[src/rtl/program_counter.sv]
// program_counter: WIDTH-bit PC with load/inc and optional DEPTH-entry return-address stack (PC_RETURN_STACK_EN).
// Latency: every control acts on the edge it is sampled; out is registered and valid after that edge.
// Backpressure: none; stack overflow/underflow requests are dropped and latched in sticky stack_err.
module program_counter #(
   parameter int                 WIDTH        = 16,
   parameter int                 DEPTH        = 8,
   parameter logic [WIDTH-1:0]   RESET_VECTOR = '0
) (
   input  logic             clk,
   input  logic             reset,
   input  logic [WIDTH-1:0] in,
   input  logic             load,
   input  logic             inc,
   input  logic             call,
   input  logic             ret,
   output logic [WIDTH-1:0] out,
   output logic             stack_full,
   output logic             stack_empty,
   output logic             stack_err
);

   logic [WIDTH-1:0] out_nxt;
   logic [WIDTH-1:0] out_plus1;

   assign out_plus1 = out + WIDTH'(1);

`ifdef PC_RETURN_STACK_EN

   localparam int             SPW     = $clog2(DEPTH + 1);
   localparam int             AW      = $clog2(DEPTH);
   localparam logic [SPW-1:0] SP_FULL = SPW'(DEPTH);

   logic [WIDTH-1:0] stk [DEPTH];
   logic [SPW-1:0]   sp;
   logic [SPW-1:0]   sp_nxt;
   logic [SPW-1:0]   sp_m1;
   logic [AW-1:0]    wr_idx;
   logic [AW-1:0]    rd_idx;
   logic             err_nxt;
   logic             push;

   // sp addresses the next free slot, so a push writes stk[sp] and a pop reads stk[sp-1]
   assign sp_m1  = sp - SPW'(1);
   assign wr_idx = sp[AW-1:0];
   assign rd_idx = sp_m1[AW-1:0];

   assign stack_full  = (sp == SP_FULL);
   assign stack_empty = (sp == '0);

   // next-state select: ret > call > load > inc > hold; only the winning request acts
   always_comb begin
      out_nxt = out;
      sp_nxt  = sp;
      err_nxt = stack_err;
      push    = 1'b0;
      if (ret) begin
         if (sp != '0) begin
            out_nxt = stk[rd_idx];
            sp_nxt  = sp_m1;
         end else begin
            err_nxt = 1'b1;
         end
      end else if (call) begin
         if (sp != SP_FULL) begin
            push    = 1'b1;
            out_nxt = in;
            sp_nxt  = sp + SPW'(1);
         end else begin
            err_nxt = 1'b1;
         end
      end else if (load) begin
         out_nxt = in;
      end else if (inc) begin
         out_nxt = out_plus1;
      end
   end

   // pc, stack pointer and sticky error register; reset discards any in-flight calls
   always_ff @(posedge clk) begin
      if (reset) begin
         out       <= RESET_VECTOR;
         sp        <= '0;
         stack_err <= 1'b0;
      end else begin
         out       <= out_nxt;
         sp        <= sp_nxt;
         stack_err <= err_nxt;
      end
   end

   // return-address storage; contents need no reset because sp gates every read
   always_ff @(posedge clk) begin
      if (push && !reset) begin
         stk[wr_idx] <= out_plus1;
      end
   end

`else

   logic unused_ret;

   // ret has no meaning without a stack and is deliberately ignored
   assign unused_ret  = ret;
   assign stack_full  = 1'b0;
   assign stack_empty = 1'b1;
   assign stack_err   = 1'b0;

   // next-state select: call degenerates to a plain jump, sharing load's priority slot
   always_comb begin
      out_nxt = out;
      if (call || load) begin
         out_nxt = in;
      end else if (inc) begin
         out_nxt = out_plus1;
      end
   end

   // pc register
   always_ff @(posedge clk) begin
      if (reset) begin
         out <= RESET_VECTOR;
      end else begin
         out <= out_nxt;
      end
   end

`endif

endmodule

[config.mk]
export PLATFORM = ihp-sg13g2
export DESIGN_NAME = program_counter
export DESIGN_NICKNAME = d
export VERILOG_FILES = /design/src/rtl/program_counter.sv
export SDC_FILE = /design/constraint.sdc
export NUM_CORES = 1
export LEC_CHECK = 0
export BUFFER_PORTS_ARGS = -buffer_cell sg13g2_buf_2
export CORE_ASPECT_RATIO = 1.2
export CORE_MARGIN = 24
export CORE_UTILIZATION = 27
export CTS_CLUSTER_DIAMETER = 80
export DETAILED_ROUTE_END_ITERATION = 10
export PLACE_DENSITY = 0.57
export SLEW_MARGIN = 20
export SYNTH_ARGS = -nofsm -noshare
export SYNTH_HDL_FRONTEND = slang
export SYNTH_SLANG_ARGS = --single-unit
[constraint.sdc]
create_clock -name clk -period 2.9 [get_ports clk]
set_clock_uncertainty 0.15 [all_clocks]
set_input_delay 0.29 -clock clk [delete_from_list [all_inputs] [get_ports clk]]
set_output_delay 0.29 -clock clk [all_outputs]
set_load 0.005 [all_outputs]
# After elaboration in Yosys (flattened, before gate mapping)
# Cells that the tools add are included.
# Widths: inputs -> output; s select.
dict set report word_totals {
  reg_bits 16
  out_inout_bits 19
  wordCells 6
  input_bits 22
}
dict set report classes {
  n_addsub 1
  n_reduce_logical 2
  muxes 2
}
# cell n
set op_table {}
lappend op_table {{$mux 16} 2}
lappend op_table {{$add 16x1->16 const B} 1}
lappend op_table {{$reduce_bool 2->1} 1}
lappend op_table {{$logic_or 1x1->1} 1}

# Logic depth before layout (Yosys ltp)
# Gate-level depths: netlist (run 1).
dict set report logic_depth {
  ltp_word 3
  ltp_mapped 5
  ltp_nobuf 4
}

# Worst setup path before layout (run 1)
# OpenSTA, ideal clock, no wires.
dict set report synth_path {
  path_kind {input port to flip-flop}
  startpoint {input inc}
  endpoint {register out[14]}
  cell_stages 5
  arrival_ns 0.966
  required_time_ns 2.622
  setup_slack_ns 1.655
  setup_time_ns 0.128
  path_buffers 1
  cell_sequence {nand4_1 buf_4 nor4_2 xnor2_1 a21oi_1}
}
dict set report synth_between {
  elab_chain_len 1
}
# element line
set synth_lines {}
lappend synth_lines {{from (decl)} 13} ;# input logic inc,
lappend synth_lines {{$reduce_bool 2->1 (no line)} n/a}
lappend synth_lines {{to (signal assigned)} 123} ;# out <= out_nxt;
lappend synth_lines {{to (decl)} 16} ;# output logic [WIDTH-1:0] out,
# Every way passes these cells.
# A chain may end at the register's enable or synchronous reset.

# Worst setup path in the final report (run 1)
dict set report layout_path {
  startpoint {register out[1]}
  endpoint {register out[15]}
}
dict set report layout_between {
  elab_chain_len 3
}
# element line
set layout_lines {}
lappend layout_lines {{$add 16x1->16} 25} ;# assign out_plus1 = out + WIDTH'(1);
lappend layout_lines {{$mux 16} 113} ;# end else if (inc) begin
lappend layout_lines {{$mux 16} 111} ;# if (call || load) begin
# Every way passes these cells. The select of a mux whose other input is x is not followed.

==> results of run 1 <==
## cell type report
cell class / count / area [um2] / area share
inverter: 6 / 32.7 / 0.0148
tie: 19 / 138 / 0.0626
multi-input combinational: 75 / 807 / 0.366
timing repair buffer: 42 / 370 / 0.168
clock buffer: 5 / 72.6 / 0.0329
sequential: 16 / 784 / 0.356
## per-layer routing
metal / wire (um) / GRT usage
Metal3: 1630 / 0.0543
Metal2: 2160 / 0.0857
Metal5: 0 / 0
Metal4: 18 / 0
## cells in the final DEF, fill, tap and decap left out, drive strengths merged, types with 3 or more instances in the layout
| cell type | synthesis | routed |
|---|---|---|
| nor2 | 6 | 6 |
| inv | 6 | 6 |
| o21ai | 15 | 15 |
| xnor2 | 13 | 13 |
| nor3 | 3 | 3 |
| dfrbpq | 16 | 16 |
| nor4 | 5 | 5 |
| nand2 | 6 | 6 |
| nand4 | 5 | 5 |
| a21oi | 15 | 15 |
| tiehi | 1 | 17 |
| buf | 8 | 47 |
## power by group
group	total, uW	switching, uW	internal, uW
clock	111	47.9	63.0
sequential	326	11.1	315
combinational	49.9	24.5	25.3
total	487	83.4	403
## worst max-delay path by stage
stage	from	endpoint	slack, ns	depth (start not counted)
final	out[1]	out[15]	1.36	5
after global placement	inc	out[15]	1.17	6
after CTS	out[1]	out[15]	1.34	5
after floorplan	inc	out[14]	1.66	5
after global routing	out[0]	out[15]	1.24	5
after detailed placement	inc	out[15]	1.20	6
## logic make-up after synthesis
kind of cell              Yosys count  synth area share
xor gates and xnor gates           15             0.128
DFF                                16             0.460
and+or+nand+nor                    30             0.186
AOI/OAI and AO/OA                  30             0.160
other                               2           0.00852
buffers and inverters              14            0.0575
## metrics by stage
step | setup WS [ns] | total power, uW
finish | 1.36 | 487
global route | 1.24 | 508
CTS | 1.34 | 491
detailed placement | 1.20 | 379
global placement | 1.17 | 378
floorplan | 1.66 | 351
==> run summary, run 1 <==
CLOCK TREE
--------------------------------------------------------------------------------------
Clock latency on the worst-skew pair                                           0.18 ns
Clock H-tree levels                                                                  2
Clock sink count                                                                    16
CTS tree                                                                          done
Clock-pin slew on the worst setup and hold paths                               0.03 ns
Post-CTS Hold Buffers                                                                0
Root buffer cell                                                                 buf_4
Largest buffer count on any clock path                                               2
Buffer count from post-CTS setup fixing                                              0
Post-cts resize count                                                                0
CTS Buf Count                                                                        5

PLACE
--------------------------------------------------------------------------------------
Placed Instance Area                                                          2130 um2
HPWL reported at the end of detailed placement                                 3260 um
Weighted congestion reported at the end of routability-driven placement          0.501
Post-Place Cells                                                                   158
Count of input and output buffers                                                   36

GLOBAL ROUTING
--------------------------------------------------------------------------------------
Total global-route track usage                                                  0.0341
Initial antenna violation count                                                      0
Overflow left after global routing                                                   0
Pin count of the biggest net entering global routing                                 9
Wire length of the first global-routing pass                                   5880 um
Via count of the first global-routing pass                                         906

YOSYS
--------------------------------------------------------------------------------------
Library cell with the highest instance count after synthesis                  dfrbpq_1
Sequential share of the synthesized area                                         0.460
Cell types occupying the most area after synthesis                        dfrbpq_1 46%, xnor2_1 11%, a21oi_1 8.0%
Syn Inst Count                                                                     107
Library cell occupying the most area in the post-synthesis netlist            dfrbpq_1
Number of warning messages in the yosys log                                          1
Post-synthesis register bit count                                                   16
Share of the synthesized area in the top cell type                               0.460
Synth top cells by count                                                  16 x dfrbpq_1, 15 x a21oi_1, 15 x o21ai_1
Main synth FF type                                                            dfrbpq_1
Synthesized area per cell                                                     15.9 um2
Number of unique standard cell types used by synthesis                              19
Cell Area, Synth                                                              1700 um2

WORST SETUP PATH
--------------------------------------------------------------------------------------
Master of the slowest instance on the critical path                            nand4_1
Maximum cell stage delay along the critical path                               0.39 ns
Source of the worst register-to-register timing path                            out[1]
Buffers and inverters on the worst path                                              1
R2R depth                                                                            5
Largest fanout on the critical path                                                  8
Setup slack on the worst flop-to-flop path                                     1.36 ns
Critical Path Source Type                                                     register
Reg-to-reg endpoint                                                            out[15]
Data required time of the worst path                                           2.81 ns
Crit path arrival time                                                         1.45 ns
Endpoint kind of the worst setup timing path                                  register
Critical path, cell by cell                                               nand4_1 -> buf_1 -> nor4_1 -> xnor2_1 -> a21oi_1
Crit Path Class                                                           register to register
Kind of cell adding the most delay to the critical path                   simple AND/OR/NAND/NOR gates

TIMING
--------------------------------------------------------------------------------------
Number of max-slew violations in the final report                                    0
Max-fanout violation count                                                           0
Final cycle utilization of the critical path                                     0.530
Post-Route Setup TNS                                                              0 ns
Hold slack                                                                    0.102 ns
Number of failing setup endpoints in the final timing report                         0
Slew @ Worst Pin                                                              0.424 ns
Achievable clock frequency                                                     650 MHz
Hold Violations, Final                                                               0
Final min period                                                               1.54 ns
RSZ-0062 raised after global routing                                             false
Worst slew slack as a fraction of its limit                                      0.831

FINAL LAYOUT
--------------------------------------------------------------------------------------
Leading registers by flop count                                                out x16
Post-layout net count                                                              187
Layout fillers                                                                     415
Cell Count, Final, Fillers Out                                                     163
Number of antenna repair diodes                                                      0
Largest register FFs                                                                16
Core utilization of the finished layout                                          0.366
Area growth, synth to finish                                                     29.4%
Fraction of final layout cells with drive strength greater than 1                0.282
Finished layout cell area                                                     2200 um2
Largest register by flop count                                                     out

HOLD PATH
--------------------------------------------------------------------------------------
Depth of the worst hold-timing path                                                  2
Hold Path Class                                                           input pin to register
WHS Endpoint                                                                    out[0]
Beginning of the worst hold path                                                 reset

FLOORPLANNING
--------------------------------------------------------------------------------------
Die extent in x                                                                 121 um
Tap cell count                                                                       0
Site row count                                                                      22
Starting Density                                                                 0.283
DIE HEIGHT                                                                      135 um
Ports                                                                               41
Core Footprint                                                                6030 um2
Die area                                                                     16300 um2

DRT
--------------------------------------------------------------------------------------
Number of DRC violations after detailed-routing iteration 0                         34
Wire length per cell after detailed routing                                    23.4 um
Number of nets with antenna violations after routing                                 0
Mean number of vias per cell                                                      5.01
DRC Markers                                                                          0
Total via count in the routed design                                               816
Routed wire length                                                             3810 um
Drt pass-1 iters                                                                     4

POWER
--------------------------------------------------------------------------------------
LEAKAGE                                                                       0.243 uW
Maximum resistive drop on vdd                                                   497 uV
Power density relative to cell area                                         221 nW/um2

STATUS
--------------------------------------------------------------------------------------
Outcome                                                                   complete, no violations

RUN
--------------------------------------------------------------------------------------
Maxcap violations                                                                    0

Note: power is estimated with default switching activity, not from simulation.
==> run 2: changes to the inputs <==
--- a/config.mk
+++ b/config.mk
@@ -5,13 +5,14 @@
 export SDC_FILE = /design/constraint.sdc
 export NUM_CORES = 1
 export LEC_CHECK = 0
+export ABC_AREA = 1
 export BUFFER_PORTS_ARGS = -buffer_cell sg13g2_buf_2
 export CORE_ASPECT_RATIO = 1.2
 export CORE_MARGIN = 24
 export CORE_UTILIZATION = 27
 export CTS_CLUSTER_DIAMETER = 80
 export DETAILED_ROUTE_END_ITERATION = 10
-export PLACE_DENSITY = 0.57
+export PLACE_DENSITY = 0.58
 export SLEW_MARGIN = 20
 export SYNTH_ARGS = -nofsm -noshare
 export SYNTH_HDL_FRONTEND = slang
==> constraint.sdc (replaced) <==
create_clock -name clk -period 1.3 [get_ports clk]
set_clock_uncertainty 0.15 [all_clocks]
set_input_delay 0.13 -clock clk [delete_from_list [all_inputs] [get_ports clk]]
set_output_delay 0.13 -clock clk [all_outputs]
set_load 0.005 [all_outputs]
==> run summary, run 2 <==
STATUS
--------------------------------------------------------------------------------------
Outcome                                                                   finished with violations
Failing checks                                                            negative setup slack

DRT
--------------------------------------------------------------------------------------
Mean number of vias per cell                                                      5.07
DRC Markers                                                                          0
Wire length per cell after detailed routing                                    22.2 um
Routed wire length                                                             4770 um
Number of nets with antenna violations after routing                                 0
Drt pass-1 iters                                                                     4
Number of DRC violations after detailed-routing iteration 0                         78
Total via count in the routed design                                              1091

TIMING
--------------------------------------------------------------------------------------
Final cycle utilization of the critical path                                      1.11
Slew @ Worst Pin                                                              0.212 ns
Number of failing setup endpoints in the final timing report                         7
Number of max-slew violations in the final report                                    0
Final min period                                                               1.44 ns
Worst slew slack as a fraction of its limit                                      0.916
Max-fanout violation count                                                           0
Worst setup slack after layout                                               -0.141 ns
Achievable clock frequency                                                     694 MHz
RSZ-0062 raised after global routing                                              true
Hold slack                                                                  0.00498 ns
Hold Violations, Final                                                               0

CLOCK TREE
--------------------------------------------------------------------------------------
CTS tree                                                                          done
CTS Buf Count                                                                        5
Root buffer cell                                                                 buf_4
Largest buffer count on any clock path                                               2
Clock latency on the worst-skew pair                                           0.19 ns
Clock sink count                                                                    16
Clock H-tree levels                                                                  2
Clock-pin slew on the worst setup and hold paths                               0.04 ns

WORST SETUP PATH
--------------------------------------------------------------------------------------
Buffers and inverters on the worst path                                              2
Crit Path Class                                                           register to register
Setup slack on the worst flop-to-flop path                                    -0.14 ns
Critical path, cell by cell                                               nand2_2 -> nor3_2 -> nand4_1 -> buf_2 -> nor3_2 -> nand4_1 -> buf_2 -> nand2_1 -> nand3_1 -> a221oi_1
Crit path arrival time                                                         1.34 ns
Largest fanout on the critical path                                                  3
Kind of cell adding the most delay to the critical path                   simple AND/OR/NAND/NOR gates
Master of the slowest instance on the critical path                           dfrbpq_2
Data required time of the worst path                                           1.20 ns
Endpoint kind of the worst setup timing path                                  register
Critical Path Source Type                                                     register
Maximum cell stage delay along the critical path                               0.19 ns

FLOORPLANNING
--------------------------------------------------------------------------------------
DIE HEIGHT                                                                      136 um
Site row count                                                                      22
Ports                                                                               41
Die extent in x                                                                 121 um
Tap cell count                                                                       0
Starting Density                                                                 0.286
Core Footprint                                                                6070 um2
Die area                                                                     16400 um2

PLACE
--------------------------------------------------------------------------------------
Weighted congestion reported at the end of routability-driven placement          0.462
Count of input and output buffers                                                   36
Post-Place Cells                                                                   197
Post-place setup slack                                                       -0.180 ns
Placed Instance Area                                                          2330 um2
HPWL reported at the end of detailed placement                                 3910 um

POWER
--------------------------------------------------------------------------------------
LEAKAGE                                                                       0.227 uW
P_sw                                                                            226 uW
Power share of the clock group                                                   0.252
Power density relative to cell area                                         456 nW/um2
Maximum resistive drop on vdd                                                  3310 uV
Internal                                                                        944 uW
Power share of the sequential group                                              0.617
Part of the total power dissipated in combinational logic                        0.132
Sw frac                                                                          0.193

FINAL LAYOUT
--------------------------------------------------------------------------------------
Largest register by flop count                                                     out
Area growth, synth to finish                                                     48.2%
Layout fillers                                                                     405
Commonest non-fill, non-tap cells in the layout                           41 x buf_2, 29 x buf_1, 21 x inv_1
Area of all sequential standard cells                                          787 um2
Largest register FFs                                                                16
Commonest non-fill, non-tap cell in the layout                                   buf_2
Total area of multi-input combinational cells                                  769 um2
Finished layout cell area                                                     2570 um2
Number of antenna repair diodes                                                      0
Post-layout net count                                                              236
Leading registers by flop count                                                out x16
Cell Count, Final, Fillers Out                                                     215
Fraction of final layout cells with drive strength greater than 1                0.284

YOSYS
--------------------------------------------------------------------------------------
Syn Inst Count                                                                     124
Library cell occupying the most area in the post-synthesis netlist            dfrbpq_1
Number of unique standard cell types used by synthesis                              19
Sequential share of the synthesized area                                         0.452
Cell types occupying the most area after synthesis                        dfrbpq_1 45%, a221oi_1 9.2%, o21ai_1 8.9%
Synth top cells by count                                                  23 x inv_1, 17 x o21ai_1, 16 x dfrbpq_1
Synthesized area per cell                                                     14.0 um2
Number of warning messages in the yosys log                                          1
Main synth FF type                                                            dfrbpq_1
Post-synthesis register bit count                                                   16
Library cell with the highest instance count after synthesis                     inv_1
Cell Area, Synth                                                              1730 um2
Share of the synthesized area in the top cell type                               0.452

GLOBAL ROUTING
--------------------------------------------------------------------------------------
Overflow left after global routing                                                   0
Wire length of the first global-routing pass                                   7180 um
Initial antenna violation count                                                      0
Total global-route track usage                                                  0.0413
Via count of the first global-routing pass                                        1111
Pin count of the biggest net entering global routing                                 9

HOLD PATH
--------------------------------------------------------------------------------------
Hold Path Class                                                           input pin to register

RUN
--------------------------------------------------------------------------------------
Maxcap violations                                                                    0

run 2: changes by cell type after synthesis, sizes merged, moves of 3 or more:
cell    before  now
xnor2       13    1
a221oi       0   11
nand3        2    9
a21oi       15    9
nand2        6   14
nor4         5    0
inv          6   24
nand4        5    2
run 2: worst min-delay path, cell delays in order:
cell and delay (ns):
buf_2 0.06, nand2_1 0.04, a221oi_1 0.07
run 2: metal layers:
| metal | vias to the layer above | wire (um) | global-route usage |
|---|---|---|---|
| Metal5 | - | 0 | 0 |
| Metal4 | 0 | 131 | 0 |
| Metal3 | 31 | 1680 | 0.0533 |
| Metal2 | 462 | 2960 | 0.120 |
| Metal1 | 598 | - | - |
run 2: logic make-up after synthesis:
| group | count (synthesis) | synth area share |
|---|---|---|
| AOI/OAI and AO/OA | 38 | 0.235 |
| and+or+nand+nor | 37 | 0.191 |
| buffers and inverters | 30 | 0.106 |
| DFF | 16 | 0.452 |
| other | 2 | 0.00838 |
| xor gates and xnor gates | 1 | 0.00838 |
run 2: through the flow:
stage           util  total power [uW]  TNS (ns)
2_1_floorplan      -               792    -0.523
3_3_place_gp   0.384               869    -0.476
3_5_place_dp   0.384               873    -0.655
4_1_cts        0.410              1180    -0.695
5_1_grt        0.423              1230     -1.72
6_report       0.423              1170    -0.845
run 2: path summary, 6_finish.rpt:
check             cells after the start  startpoint       to
setup / recovery                     10      out[1]  out[12]
hold / removal                        3       in[3]   out[3]
setup reg to reg                     10      out[1]  out[12]
hold reg to reg                       2     out[13]  out[13]
run 2: area by class of cell:
type	instances	area share
tie	19	0.0537
clock buffer	8	0.0367
inverter	24	0.0530
sequential	16	0.307
timing repair buffer	72	0.250
multi-input combinational	76	0.300
run 2: power groups by stage:
stage,clock network [uW],logic (uW),registers [uW]
2_1_floorplan,0,63.5,728
4_1_cts,305,148,722
3_3_place_gp,0,141,728
3_5_place_dp,0,144,729
5_1_grt,336,173,725
6_report,295,154,722
run 2: what timing repair did:
action / in CTS / in global routing
hold buffers: 2 / 3
pin swaps: 2 / 2
setup buffers: 3 / 2
resized for setup: 3 / 5
setup endpoints to repair: 6 / 8
endpoints found under the hold margin: 2 / 3
cloned: 0 / 0
==> run 3: changes to the inputs <==
--- a/config.mk
+++ b/config.mk
@@ -12,7 +12,7 @@
 export CORE_UTILIZATION = 27
 export CTS_CLUSTER_DIAMETER = 80
 export DETAILED_ROUTE_END_ITERATION = 10
-export PLACE_DENSITY = 0.58
+export PLACE_DENSITY = 0.5
 export SLEW_MARGIN = 20
 export SYNTH_ARGS = -nofsm -noshare
 export SYNTH_HDL_FRONTEND = slang
==> run summary, run 3 (synthesis gave the netlist of run 2 again) <==
STATUS
--------------------------------------------------------------------------------------
Outcome                                                                   finished with violations
Failing checks                                                            negative setup slack

CLOCK TREE
--------------------------------------------------------------------------------------
Largest buffer count on any clock path                                               2
Clock latency on the worst-skew pair                                           0.19 ns
Clock sink count                                                                    16
CTS Buf Count                                                                        5
Clock-pin slew on the worst setup and hold paths                               0.04 ns
CTS tree                                                                          done
Root buffer cell                                                                 buf_4
Clock H-tree levels                                                                  2

DRT
--------------------------------------------------------------------------------------
Mean number of vias per cell                                                      5.12
Number of nets with antenna violations after routing                                 0
Wire length per cell after detailed routing                                    22.4 um
Drt pass-1 iters                                                                     4
DRC Markers                                                                          0
Number of DRC violations after detailed-routing iteration 0                         64
Routed wire length                                                             4780 um
Total via count in the routed design                                              1096

PLACE
--------------------------------------------------------------------------------------
Placed Instance Area                                                          2320 um2
Weighted congestion reported at the end of routability-driven placement          0.485
Post-Place Cells                                                                   196
HPWL reported at the end of detailed placement                                 3900 um
Post-place setup slack                                                       -0.170 ns
Count of input and output buffers                                                   36

GLOBAL ROUTING
--------------------------------------------------------------------------------------
Total global-route track usage                                                  0.0419
Overflow left after global routing                                                   0
Initial antenna violation count                                                      0
Pin count of the biggest net entering global routing                                 9
Wire length of the first global-routing pass                                   7310 um
Via count of the first global-routing pass                                        1147

FLOORPLANNING
--------------------------------------------------------------------------------------
Die extent in x                                                                 121 um
Die area                                                                     16400 um2
Starting Density                                                                 0.286
DIE HEIGHT                                                                      136 um
Ports                                                                               41
Core Footprint                                                                6070 um2
Tap cell count                                                                       0
Site row count                                                                      22

POWER
--------------------------------------------------------------------------------------
Maximum resistive drop on vdd                                                  2960 uV
Total Power                                                                    1170 uW
LEAKAGE                                                                       0.227 uW
Power density relative to cell area                                         456 nW/um2

FINAL LAYOUT
--------------------------------------------------------------------------------------
Area growth, synth to finish                                                     48.0%
Layout fillers                                                                     405
Fraction of final layout cells with drive strength greater than 1                0.285
Area of all sequential standard cells                                          789 um2
Leading registers by flop count                                                out x16
Cell Count, Final, Fillers Out                                                     214
Core utilization of the finished layout                                          0.423
Post-layout net count                                                              235
Number of antenna repair diodes                                                      0
Largest register by flop count                                                     out
Total area of multi-input combinational cells                                  777 um2
Largest register FFs                                                                16
Commonest non-fill, non-tap cells in the layout                           38 x buf_2, 31 x buf_1, 21 x inv_1
Commonest non-fill, non-tap cell in the layout                                   buf_2
Finished layout cell area                                                     2560 um2

WORST SETUP PATH
--------------------------------------------------------------------------------------
Data required time of the worst path                                           1.21 ns
Crit Path Class                                                           register to register
Endpoint kind of the worst setup timing path                                  register
Crit path arrival time                                                         1.39 ns
Critical Path Source Type                                                     register
Largest fanout on the critical path                                                  3

TIMING
--------------------------------------------------------------------------------------
Number of max-slew violations in the final report                                    0
Final cycle utilization of the critical path                                      1.13
Hold Violations, Final                                                               0
RSZ-0062 raised after global routing                                              true
Worst setup slack after layout                                               -0.174 ns
Max-fanout violation count                                                           0
Worst slew slack as a fraction of its limit                                      0.920
Slew @ Worst Pin                                                              0.199 ns
Final min period                                                               1.47 ns
Number of failing setup endpoints in the final timing report                         7
Achievable clock frequency                                                     678 MHz

RUN
--------------------------------------------------------------------------------------
Maxcap violations                                                                    0

HOLD PATH
--------------------------------------------------------------------------------------
Hold Path Class                                                           input pin to register

==> run 3: cell types whose count changed in the layout (fill, tap and decap cells not counted) <==
cell | previous run | this run
buf_1 | 29 | 31
buf_2 | 41 | 38
dfrbpq_1 | 14 | 13
dfrbpq_2 | 2 | 3
nand2_1 | 8 | 6
nand2_2 | 6 | 8
==> run 3: timing repair <==
item,CTS,global route
endpoints found under the setup margin,7,8
hold buffers,5,0
gates resized for setup,4,7
pin swaps,0,8
hold endpoints to repair,5,0
gates cloned,0,0
setup buffers,1,6
==> run 3: metal layers <==
metal,part of all wire,wire length [um],up-vias,track usage
Metal3,0.44,2130,20,0.0642
Metal5,0,0,-,0
Metal2,0.54,2580,478,0.109
Metal4,0.016,78,0,0
Metal1,-,-,598,-
==> run 3: final cells by class <==
type / count / area share
clock buffer: 8 / 0.0368
inverter: 24 / 0.0531
multi-input combinational: 76 / 0.303
sequential: 16 / 0.308
tie: 19 / 0.0538
timing repair buffer: 71 / 0.246
==> run 3: stage by stage <==
step / hold slack (ns) / setup TNS [ns]
after CTS: 0.00842 / -0.749
after global placement: 0.173 / -0.384
after detailed placement: 0.171 / -0.630
final: 0.0121 / -1.02
after global routing: 0.0186 / -1.97
after floorplan: 0.0905 / -0.523
==> run 3: worst paths after layout <==
check	startpoint	end	slack (ns)	cells after the start
worst max register to register	out[1]	out[13]	-0.17	11
worst min-delay path	in[7]	out[7]	0.01	3
worst max-delay path	out[1]	out[13]	-0.17	11
worst min register to register	out[11]	out[11]	0.20	2
==> run 3: critical path, stage by stage (launching register included) <==
cell      delay [ns]
dfrbpq_2        0.19
nand2_2         0.06
nor3_2          0.09
nand4_1         0.18
nor3_2          0.12
nand4_1         0.16
buf_2           0.13
inv_2           0.03
nand2_2         0.05
nand2_2         0.03
nand3_1         0.07
a21oi_1         0.09
==> run 3: where the power goes <==
| group | internal [uW] | total [uW] | switching [uW] |
|---|---|---|---|
| registers | 706 | 723 | 17.7 |
| clock network | 167 | 294 | 127 |
| logic | 72.5 | 152 | 79.8 |
| total | 945 | 1170 | 224 |
